$ cat config.mk
export PLATFORM = ihp-sg13g2
export DESIGN_NAME = priority_grant_arbiter_flat
export DESIGN_NICKNAME = d
export VERILOG_FILES = /design/src/rtl/priority_grant_arbiter_if.sv /design/src/rtl/priority_grant_arbiter.sv /design/src/flat_wrapper.sv
export SDC_FILE = /design/constraint.sdc
export NUM_CORES = 1
export LEC_CHECK = 0
export ABC_AREA = 1
export ABC_CLOCK_PERIOD_IN_PS = 1050
export BUFFER_PORTS_ARGS = -buffer_cell sg13g2_buf_2
export CAP_MARGIN = 20
export CORE_AREA = 18 18 81 84
export CTS_CLUSTER_DIAMETER = 40
export DETAILED_ROUTE_END_ITERATION = 6
export DIE_AREA = 0 0 99 102
export PLACE_DENSITY = 0.62
export SLEW_MARGIN = 0
export SYNTH_ARGS = -nofsm -noshare
export SYNTH_HDL_FRONTEND = slang
export SYNTH_SLANG_ARGS = --single-unit
$ cat constraint.sdc
create_clock -name clk -period 1.05 [get_ports clk]
set_input_delay 0.21 -clock clk [delete_from_list [all_inputs] [get_ports clk]]
set_output_delay 0.21 -clock clk [all_outputs]
set_load 0.05 [all_outputs]
$ cat src/rtl/priority_grant_arbiter_if.sv
// rtl/priority_grant_arbiter_if.sv - request/grant bundle between requesting engines and the arbiter
interface priority_grant_arbiter_if;
    logic [7:0] req;
    logic       done;
    logic [7:0] gnt;
    logic [2:0] gnt_id;
    logic       gnt_valid;
    logic       revoke;

    modport master (
        output req,
        output done,
        input  gnt,
        input  gnt_id,
        input  gnt_valid,
        input  revoke
    );

    modport slave (
        input  req,
        input  done,
        output gnt,
        output gnt_id,
        output gnt_valid,
        output revoke
    );
endinterface

$ cat src/rtl/priority_grant_arbiter.sv
// rtl/priority_grant_arbiter.sv - 8-way fixed-priority hold-until-release arbiter; ARB_TIMEOUT_EN adds forced release after MAX_HOLD cycles
module priority_grant_arbiter #(
    parameter int unsigned MAX_HOLD = 16
) (
    input  logic                     clk,
    input  logic                     rst,
    priority_grant_arbiter_if.slave  bus
);

    if (MAX_HOLD < 2 || MAX_HOLD > 255) begin : g_bad_max_hold
        $error("MAX_HOLD must be within 2..255");
    end

    typedef enum logic [1:0] {
        IDLE    = 2'd0,
        GRANT   = 2'd1,
        RELEASE = 2'd2
    } state_t;

    state_t     state_q, state_d;
    logic [7:0] gnt_q, gnt_d;
    logic [2:0] gnt_id_q, gnt_id_d;
    logic       gnt_valid_q, gnt_valid_d;
    logic [2:0] req_id;
    logic       release_c;

    // Highest set index wins; the ascending loop lets later bits overwrite earlier ones.
    always_comb begin
        req_id = 3'd0;
        for (int i = 0; i < 8; i++) begin
            if (bus.req[i]) begin
                req_id = 3'(i);
            end
        end
    end

    assign release_c = bus.done || !bus.req[gnt_id_q];

`ifdef ARB_TIMEOUT_EN
    localparam int HW = $clog2(MAX_HOLD + 1);

    logic [HW-1:0] hold_q, hold_d;
    logic          revoke_q, revoke_d;
`endif

    always_comb begin
        state_d     = state_q;
        gnt_d       = gnt_q;
        gnt_id_d    = gnt_id_q;
        gnt_valid_d = gnt_valid_q;
`ifdef ARB_TIMEOUT_EN
        hold_d      = hold_q;
        revoke_d    = 1'b0;
`endif
        case (state_q)
            IDLE: begin
                gnt_d       = 8'd0;
                gnt_id_d    = 3'd0;
                gnt_valid_d = 1'b0;
                if (bus.req != 8'd0) begin
                    gnt_d       = 8'b1 << req_id;
                    gnt_id_d    = req_id;
                    gnt_valid_d = 1'b1;
                    state_d     = GRANT;
`ifdef ARB_TIMEOUT_EN
                    hold_d      = '0;
`endif
                end
            end
            GRANT: begin
                if (release_c) begin
                    gnt_d       = 8'd0;
                    gnt_id_d    = 3'd0;
                    gnt_valid_d = 1'b0;
                    state_d     = RELEASE;
                end
`ifdef ARB_TIMEOUT_EN
                // A real release on the same edge takes precedence, so no revoke then.
                else if (hold_q == HW'(MAX_HOLD - 1)) begin
                    gnt_d       = 8'd0;
                    gnt_id_d    = 3'd0;
                    gnt_valid_d = 1'b0;
                    revoke_d    = 1'b1;
                    state_d     = RELEASE;
                end else begin
                    hold_d = hold_q + 1'b1;
                end
`endif
            end
            RELEASE: begin
                gnt_d       = 8'd0;
                gnt_id_d    = 3'd0;
                gnt_valid_d = 1'b0;
                state_d     = IDLE;
            end
            default: begin
                gnt_d       = 8'd0;
                gnt_id_d    = 3'd0;
                gnt_valid_d = 1'b0;
                state_d     = IDLE;
            end
        endcase
    end

    always_ff @(posedge clk or posedge rst) begin
        if (rst) begin
            state_q     <= IDLE;
            gnt_q       <= 8'd0;
            gnt_id_q    <= 3'd0;
            gnt_valid_q <= 1'b0;
        end else begin
            state_q     <= state_d;
            gnt_q       <= gnt_d;
            gnt_id_q    <= gnt_id_d;
            gnt_valid_q <= gnt_valid_d;
        end
    end

`ifdef ARB_TIMEOUT_EN
    always_ff @(posedge clk or posedge rst) begin
        if (rst) begin
            hold_q   <= '0;
            revoke_q <= 1'b0;
        end else begin
            hold_q   <= hold_d;
            revoke_q <= revoke_d;
        end
    end

    assign bus.revoke = revoke_q;
`else
    assign bus.revoke = 1'b0;
`endif

    assign bus.gnt       = gnt_q;
    assign bus.gnt_id    = gnt_id_q;
    assign bus.gnt_valid = gnt_valid_q;

endmodule
$ cat src/flat_wrapper.sv
// flat-port wrapper written by rule: the top's interface ports become plain ports
module priority_grant_arbiter_flat 
#(
    parameter int unsigned MAX_HOLD = 16
)
  (clk, rst, bus_req, bus_done, bus_gnt, bus_gnt_id, bus_gnt_valid, bus_revoke);
  priority_grant_arbiter_if bus_i ();
  input  logic clk;
  input  logic rst;
  input wire logic [$bits(bus_i.req)-1:0] bus_req;
  input wire logic [$bits(bus_i.done)-1:0] bus_done;
  output wire logic [$bits(bus_i.gnt)-1:0] bus_gnt;
  output wire logic [$bits(bus_i.gnt_id)-1:0] bus_gnt_id;
  output wire logic [$bits(bus_i.gnt_valid)-1:0] bus_gnt_valid;
  output wire logic [$bits(bus_i.revoke)-1:0] bus_revoke;
  assign bus_i.req = bus_req;
  assign bus_i.done = bus_done;
  assign bus_gnt = bus_i.gnt;
  assign bus_gnt_id = bus_i.gnt_id;
  assign bus_gnt_valid = bus_i.gnt_valid;
  assign bus_revoke = bus_i.revoke;
  priority_grant_arbiter #(.MAX_HOLD(MAX_HOLD)) u_core (.clk(clk), .rst(rst), .bus(bus_i));
endmodule
==> results of run 1 <==
-- flip-flops by register name, summed over array words and instances (netlist names) --
| name | cells |
|---|---|
| u_core.bus.gnt | 8 |
| u_core.bus.gnt_id | 3 |
| u_core.state_q | 2 |
| u_core.bus.gnt_valid | 1 |
-- worst paths after layout --
kind                                       from              endpoint  slack [ns]  cells past startpoint
min                                  bus_req[7]     u_core.bus.gnt[7]        0.23                      3
min reg2reg                   u_core.bus.gnt[7]     u_core.bus.gnt[7]        0.30                      2
max                        u_core.bus.gnt_id[1]     u_core.bus.gnt[1]        0.09                      7
max reg2reg                u_core.bus.gnt_id[1]     u_core.bus.gnt[1]        0.09                      7
max in group asynchronous                   rst     u_core.bus.gnt[4]        0.52                      3
min in group asynchronous                   rst  u_core.bus.gnt_id[1]        0.41                      2
-- cell families after synthesis --
| logic type | Yosys count | share of synthesized area |
|---|---|---|
| compound gates | 7 | 0.0546 |
| buf+inv | 20 | 0.105 |
| flops | 14 | 0.469 |
| other cells | 1 | 0.00496 |
| simple gates | 63 | 0.366 |
-- per-stage QoR --
stage	worst slack (ns)	hold slack [ns]	area (µm²)
finish	0.0921	0.227	1720
global route	0.00208	0.217	1720
CTS	0.0881	0.223	1710
detailed placement	0.0691	0.285	1680
global placement	0.0975	0.289	1680
floorplan	0.0872	0.272	1460
-- per-layer routing --
metal / wire [µm] / vias up / part of all wire / GRT usage
Metal3: 1120 / 8 / 0.42 / 0.0635
Metal1: - / 396 / - / -
Metal2: 1520 / 317 / 0.57 / 0.0940
Metal4: 24 / 0 / 0.0090 / 0
Metal5: 0 / - / 0 / 0
-- cell usage in the layout (no fill, tap or decap) --
master	Yosys	routed
nand2_1	29	29
buf_2	0	26
nand3_1	20	20
inv_1	14	14
dfrbpq_1	14	12
a21oi_2	3	3
o21ai_1	3	3
nor2_1	3	3
buf_1	1	3
inv_2	2	2
nand2b_1	2	2
nor2_2	2	2
dfrbpq_2	0	2
inv_8	1	1
nand2_2	1	1
or2_1	1	1
a21oi_1	1	1
nor2b_1	1	1
nor2b_2	1	1
nand4_1	1	1
nand3b_1	1	1
nor3_2	1	1
tielo	1	1
buf_4	1	1
buf_8	1	1
-- layout make-up --
cell class	count	share of cell area
flip-flops and latches	14	0.402
inverters	17	0.0634
clock buffers	4	0.0201
tie cells	1	0.00423
multi-input cells	70	0.358
repair buffers	27	0.152
-- power breakdown --
part / internal (mW) / switching, mW
clock: 0.0680 / 0.100
sequential: 0.919 / 0.0939
combinational: 0.232 / 0.478
total: 1.22 / 0.672
-- worst max-delay path, stage by stage, from the launching register on --
cell and delay, ns:
dfrbpq_2 0.27, nand2_1 0.08, nand3_1 0.06, nand2_2 0.06, a21oi_2 0.08, buf_1 0.16, nand3_1 0.10, nand2_1 0.04
-- repair_timing --
item / CTS / global route
setup endpoints to repair: 0 / 2
setup buffers: 0 / 0
resized for setup: 0 / 1
-- synthesized netlist by cell type (all sizes together) --
master | n | share of area
nand4 | 1 | 0.0074
nor3 | 1 | 0.011
tielo | 1 | 0.0050
dfrbpq | 14 | 0.47
a21oi | 4 | 0.036
nand3 | 20 | 0.12
nor2 | 5 | 0.030
nand2b | 2 | 0.012
nand3b | 1 | 0.0087
buf | 3 | 0.031
or2 | 1 | 0.0062
o21ai | 3 | 0.019
inv | 17 | 0.074
nand2 | 30 | 0.15
nor2b | 2 | 0.015
==> flow_summary.toml, run 1 <==
[clock_network]
worstSkewPairLatency_ns = 0.17
cts_tree = "built"
cts-htree-levels = 1
cts_buffers = 3
clkTransAtPathRegs_ns = 0.07
cts_root_buffer = "buf_2"
cts_buffer_depth = 2
holdBufCountCts = 0
numClockSinks = 14

[sta]
fin_crit_ns = 0.958
setup-violations-final = 0
slew_viol_final = 0
rsz0062_at_grt = "no"
tightest_slew_ns = 0.206
hold_violations = 0
drv_fanout = 0
period_share = 0.912
fin_worst_skew_ns = 0.00665
fin_setup_tns_ns = 0
fmax_mhz = 1040
maxSlewHeadroom = 0.918

[critical_path]
crit_arrival_ns = 1.01
cp.required_ns = 1.10
critical_path_class = "reg2reg"
crit_fanout = 8
end_kind = "register"
start_kind = "register"

[final_layout]
n_antenna_cell = 0
fillers = 248
multiInputGateArea_um2 = 615
final_cells = 133
fin_util = 0.428
drive_gt1_frac = 0.308
nets = 145
areaGrowthSynthToFinish_pct = 17.4
seqCellArea_um2 = 689

[floorplan]
coreArea_um2 = 4010
start_util = 0.365
die_y_um = 102
num_tap_cells = 0
dieArea_um2 = 10100
row_count = 17
io_pins = 24
dieWidth_um = 99

[placement]
numPlacedInstances = 129
place_congestion = 0.470
dp_hpwl_um = 2290
port_buffers = 22

[global_route]
grt_use_total = 0.0387
antenna_found_initial = 0
grt_max_degree = 9
grt_pass1_vias = 744
grt_pass1_wl_um = 4310
grt_overflow_total = 0

[logic_synthesis]
synthCells = 105
synth.net_count = 116
ys_warn_count = 1
avgSynthCellArea_um2 = 13.9
yosysSeqAreaShare = 0.469
synthesis.area_um2 = 1460
yosys_register_bits = 14
post_synth_num_cell_types = 23

[detailed_routing]
dr.pass1.iters = 4
vias = 721
drt_iter0_markers = 52
drt-vias-per-instance = 5.42
drt.antenna.violating_nets = 0
wl_um = 2660
route.detailed.drc = 0
routedWlPerCell_um = 20.0

[hold_path]
hp-class = "in2reg"

[power_and_ir_drop]
max-vdd-ir-drop_mv = 5.40
power_density_nw_per_um2 = 1100
leakagePower_nw = 153
finalPower_mw = 1.89

[run_status]
status = "finished, final reports clean"

[flow_run]
cap_violations = 0
No activity file was read; power rests on OpenSTA's default activity.
==> inputs of run 2 (changes only) <==
==> constraint.sdc (replaced) <==
create_clock -name clk -period 1.05 [get_ports clk]
set_input_delay 0 -clock clk [delete_from_list [all_inputs] [get_ports clk]]
set_output_delay 0 -clock clk [all_outputs]
set_load 0.05 [all_outputs]
==> flow_summary.toml, run 2 (same netlist as run 1, synthesis figures left out) <==
[run_status]
status = "finished, final reports clean"

[clock_network]
cts_root_buffer = "buf_2"
cts_buffer_depth = 2
worstSkewPairLatency_ns = 0.19
cts.repair.resized = 0
clkTransAtPathRegs_ns = 0.09
cts_buffers = 3
cts-htree-levels = 1
numClockSinks = 14
cts_tree = "built"

[sta]
period_share = 0.908
drv_fanout = 0
rsz0062_at_grt = "no"
maxSlewHeadroom = 0.927
fmax_mhz = 1050
fin_worst_skew_ns = 0.0112
hold_violations = 0
fin_setup_tns_ns = 0
slew_viol_final = 0
fin_crit_ns = 0.953
tightest_slew_ns = 0.183
setup-violations-final = 0

[placement]
port_buffers = 22
numPlacedInstances = 129
place_congestion = 0.472
dp_hpwl_um = 2430

[floorplan]
num_tap_cells = 0
dieWidth_um = 99
dieArea_um2 = 10100
io_pins = 24
start_util = 0.365
die_y_um = 102
coreArea_um2 = 4010
row_count = 17

[power_and_ir_drop]
finalPower_mw = 1.89
leakagePower_nw = 147
max-vdd-ir-drop_mv = 7.69
power_density_nw_per_um2 = 1110

[critical_path]
cp.required_ns = 1.13
critical_path_class = "reg2reg"
end_kind = "register"
start_kind = "register"
crit_fanout = 8
crit_arrival_ns = 1.03

[detailed_routing]
drt-vias-per-instance = 5.36
wl_um = 2910
drt.antenna.violating_nets = 0
routedWlPerCell_um = 21.7
drt_iter0_markers = 45
vias = 718
route.detailed.drc = 0
dr.pass1.iters = 2

[global_route]
grt_use_total = 0.0435
grt_pass1_wl_um = 4830
antenna_found_initial = 0
grt_max_degree = 9
grt_pass1_vias = 765
grt_overflow_total = 0

[final_layout]
layout_commonest_cell = "nand2_1"
n_antenna_cell = 0
nets = 146
final_cell_mix = "nand2_1, buf_2, nand3_1, inv_1, dfrbpq_1"
largest_reg_flops = 8
final_cells = 134
areaGrowthSynthToFinish_pct = 16.7
drive_gt1_frac = 0.284

[flow_run]
cap_violations = 0

[hold_path]
hp-class = "in2reg"
[run 2: cell types whose count changed in the layout (fill, tap and decap cells not counted), sizes merged]
cell,previous run,this run
dlygate4sd3,0,1
[run 2: worst paths after layout]
| check | startpoint | end | slack, ns | depth (start not counted) |
|---|---|---|---|---|
| worst max register to register | u_core.bus.gnt_id[1] | u_core.bus.gnt[1] | 0.1 | 7 |
| min in group asynchronous | rst | u_core.bus.gnt_id[1] | 0.16 | 2 |
| worst max-delay path | u_core.bus.gnt_id[1] | u_core.bus.gnt[1] | 0.1 | 7 |
| worst min-delay path | bus_req[7] | u_core.bus.gnt[7] | 0.02 | 3 |
| worst min register to register | u_core.bus.gnt_valid | u_core.bus.gnt_valid | 0.30 | 2 |
| max in group asynchronous | rst | u_core.bus.gnt[0] | 0.68 | 3 |
[run 2: cell type report]
type	instances	area [µm²]
Fill cell	274	2300
Sequential cell	14	688
Multi-Input combinational cell	70	615
Timing Repair Buffer	28	254
Inverter	17	109
Clock buffer	4	34.5
Tie cell	1	7.26
[run 2: per-stage QoR]
step | setup WS, ns | util | area [µm²] | hold WS, ns
floorplan | 0.0872 | - | 1460 | 0.103
global placement | 0.159 | 0.413 | 1660 | 0.207
detailed placement | 0.124 | 0.413 | 1660 | 0.206
CTS | 0.0990 | 0.426 | 1710 | 0.0144
global route | 0.00315 | 0.426 | 1710 | 0.0253
finish | 0.0965 | 0.426 | 1710 | 0.0193
[run 2: per-layer routing]
metal,GRT usage,wire [µm],up-vias
Metal1,-,-,398
Metal2,0.114,1730,314
Metal3,0.0647,1180,6
Metal4,0,10,0
Metal5,0,0,-
[run 2: critical path: stages (launching register included)]
cell,delay [ns]
dfrbpq_2,0.26
nand2_1,0.07
nand3_1,0.06
nand2_2,0.06
a21oi_2,0.08
buf_1,0.16
nand3_1,0.11
nand2_1,0.05
[run 2: repair_timing]
item,CTS,global route
hold buffers,1,0
hold endpoints to repair,1,0
setup buffers,0,0
[run 2: power by group]
group,switching (mW),total [mW],internal [mW]
combinational,0.484,0.693,0.209
sequential,0.0963,1.01,0.913
clock,0.116,0.185,0.0684
total,0.696,1.89,1.19
==> inputs of run 3 (changes only) <==
--- a/config.mk
+++ b/config.mk
@@ -6,7 +6,7 @@
 export NUM_CORES = 1
 export LEC_CHECK = 0
 export ABC_AREA = 1
-export ABC_CLOCK_PERIOD_IN_PS = 1050
+export ABC_CLOCK_PERIOD_IN_PS = 910
 export BUFFER_PORTS_ARGS = -buffer_cell sg13g2_buf_2
 export CAP_MARGIN = 20
 export CORE_AREA = 18 18 81 84
==> constraint.sdc (replaced) <==
create_clock -name clk -period 0.91 [get_ports clk]
set_input_delay 0 -clock clk [delete_from_list [all_inputs] [get_ports clk]]
set_output_delay 0 -clock clk [all_outputs]
set_load 0.05 [all_outputs]
==> flow_summary.toml, run 3 (same netlist as run 1, synthesis figures left out) <==
[detailed_routing]
drt-vias-per-instance = 5.51
drt_iter0_markers = 91
vias = 760
drt.antenna.violating_nets = 0
wl_um = 2900
routedWlPerCell_um = 21.0
route.detailed.drc = 0
dr.pass1.iters = 4

[floorplan]
die_y_um = 102
io_pins = 24
coreArea_um2 = 4010
num_tap_cells = 0
start_util = 0.365
row_count = 17
dieWidth_um = 99
dieArea_um2 = 10100

[sta]
fin_crit_ns = 0.927
tightest_slew_ns = 0.175
rsz0062_at_grt = "yes"
hold_violations = 0
fin_setup_tns_ns = -0.0472
period_share = 1.02
maxSlewHeadroom = 0.930
fin_worst_skew_ns = 0.00320
drv_fanout = 0
slew_viol_final = 0
setup_ws_ns = -0.0169
setup-violations-final = 7
fmax_mhz = 1080

[global_route]
antenna_found_initial = 0
grt_pass1_wl_um = 4640
grt_overflow_total = 0
grt_use_total = 0.0421
grt_max_degree = 9
grt_pass1_vias = 772

[final_layout]
largest_reg_flops = 8
layout_commonest_cell = "buf_2"
seqCellArea_um2 = 689
multiInputGateArea_um2 = 639
drive_gt1_frac = 0.355
areaGrowthSynthToFinish_pct = 21.3
n_antenna_cell = 0
nets = 150
fillers = 267
final_cell_mix = "buf_2, nand2_1, nand3_1, inv_1, dfrbpq_1"

[critical_path]
start_kind = "register"
crit_path_frequent_cell = "nand3_1"
crit_arrival_ns = 0.99
reg2reg_depth = 7
ff2ff_setup_slack_ns = -0.02
worstPathCellList = "inv_8 > buf_1 > o21ai_1 > nand3_1 > buf_2 > nand3_1 > nand2_1"
path_depth = 7
r2r-end = "u_core.bus.gnt_id[2]"
crit_fanout = 8
cp.required_ns = 0.97
path_delay_family = "flip-flops"
timing.rr.start = "u_core.bus.gnt_id[1]"
slowest_delay_ns = 0.26
path_buf_inv = 3
end_kind = "register"
critical_path_class = "reg2reg"
slowest_stage = "dfrbpq_2"

[clock_network]
worstSkewPairLatency_ns = 0.17
clkTransAtPathRegs_ns = 0.07
cts_tree = "built"
cts_buffer_depth = 2
numClockSinks = 14
cts-htree-levels = 1
holdBufCountCts = 0
cts_root_buffer = "buf_2"
cts_buffers = 3

[power_and_ir_drop]
clkPwrFrac = 0.085
p_int_mw = 1.45
power.switching_mw = 0.822
power_density_nw_per_um2 = 1280
p_comb_frac = 0.400
max-vdd-ir-drop_mv = 6.24
leakagePower_nw = 145
p_sw_frac = 0.362
p_seq_frac = 0.515
finalPower_mw = 2.27

[hold_path]
min_path_cells = 3
timing.hold.worst.start = "bus_req[6]"
holdPathEnd = "u_core.bus.gnt[6]"
hp-class = "in2reg"

[placement]
place_congestion = 0.495
port_buffers = 22
dp_hpwl_um = 2380

[run_status]
status = "finished with violations"
violations = "negative setup slack"

[flow_run]
cap_violations = 0
-- run 3: worst max-delay path by stage --
| stage | start | endpoint | slack, ns |
|---|---|---|---|
| after floorplan | u_core.bus.gnt_id[1] | u_core.bus.gnt[1] | 0.002 |
| after global placement | u_core.bus.gnt_id[1] | u_core.bus.gnt[2] | 0.04 |
| after detailed placement | u_core.bus.gnt_id[1] | u_core.bus.gnt[2] | 0.009 |
| after CTS | u_core.bus.gnt_id[1] | u_core.bus.gnt[2] | -0.01 |
| after global routing | u_core.bus.gnt_id[1] | u_core.bus.gnt_id[2] | -0.1 |
| final | u_core.bus.gnt_id[1] | u_core.bus.gnt_id[2] | -0.02 |
-- run 3: stage by stage --
stage / utilization / worst slack, ns / area [µm²] / hold WS, ns / instances
5_1_grt: 0.443 / -0.0998 / 1770 / 0.0133 / 138
2_1_floorplan: - / 0.00195 / 1470 / 0.103 / 105
3_5_place_dp: 0.420 / 0.00883 / 1680 / 0.208 / 131
3_3_place_gp: 0.420 / 0.0388 / 1680 / 0.207 / 131
6_report: 0.443 / -0.0169 / 1770 / 0.0175 / 138
4_1_cts: 0.430 / -0.0117 / 1730 / 0.0142 / 136
-- run 3: final cells by class --
cell class              count  area share
clock buffers               4      0.0194
inverters                  17      0.0613
multi-input cells          70       0.360
flip-flops and latches     14       0.389
tie cells                   1     0.00409
repair buffers             32       0.167
-- run 3: worst reg2reg max path, delay by kind of cell (launching register included) --
kind                   cells  stage delay (ns)
AOI/OAI and AO/OA          1             0.09
buffers and inverters      3             0.26
DFF                        1             0.26
and+or+nand+nor            3             0.21
-- run 3: timing repair --
action | in CTS | in global routing
gates resized for setup | 0 | 7
setup endpoints to repair | 4 | 14
pin swaps | 0 | 9
endpoints found under the hold margin | 0 | 0
setup buffers | 1 | 2
gates cloned | 0 | 0
-- run 3: power groups by stage --
stage / logic, mW / clock network, mW / registers (mW)
floorplan: 0.419 / 0 / 1.37
global placement: 0.820 / 0 / 1.18
detailed placement: 0.824 / 0 / 1.19
CTS: 0.835 / 0.201 / 1.17
global route: 0.998 / 0.227 / 1.18
finish: 0.909 / 0.192 / 1.17
-- run 3: routing by layer --
layer,vias up,global-route usage,wire [µm]
Metal4,2,0.00141,116
Metal3,26,0.0639,1140
Metal2,326,0.108,1620
Metal1,406,-,-
Metal5,-,0,14
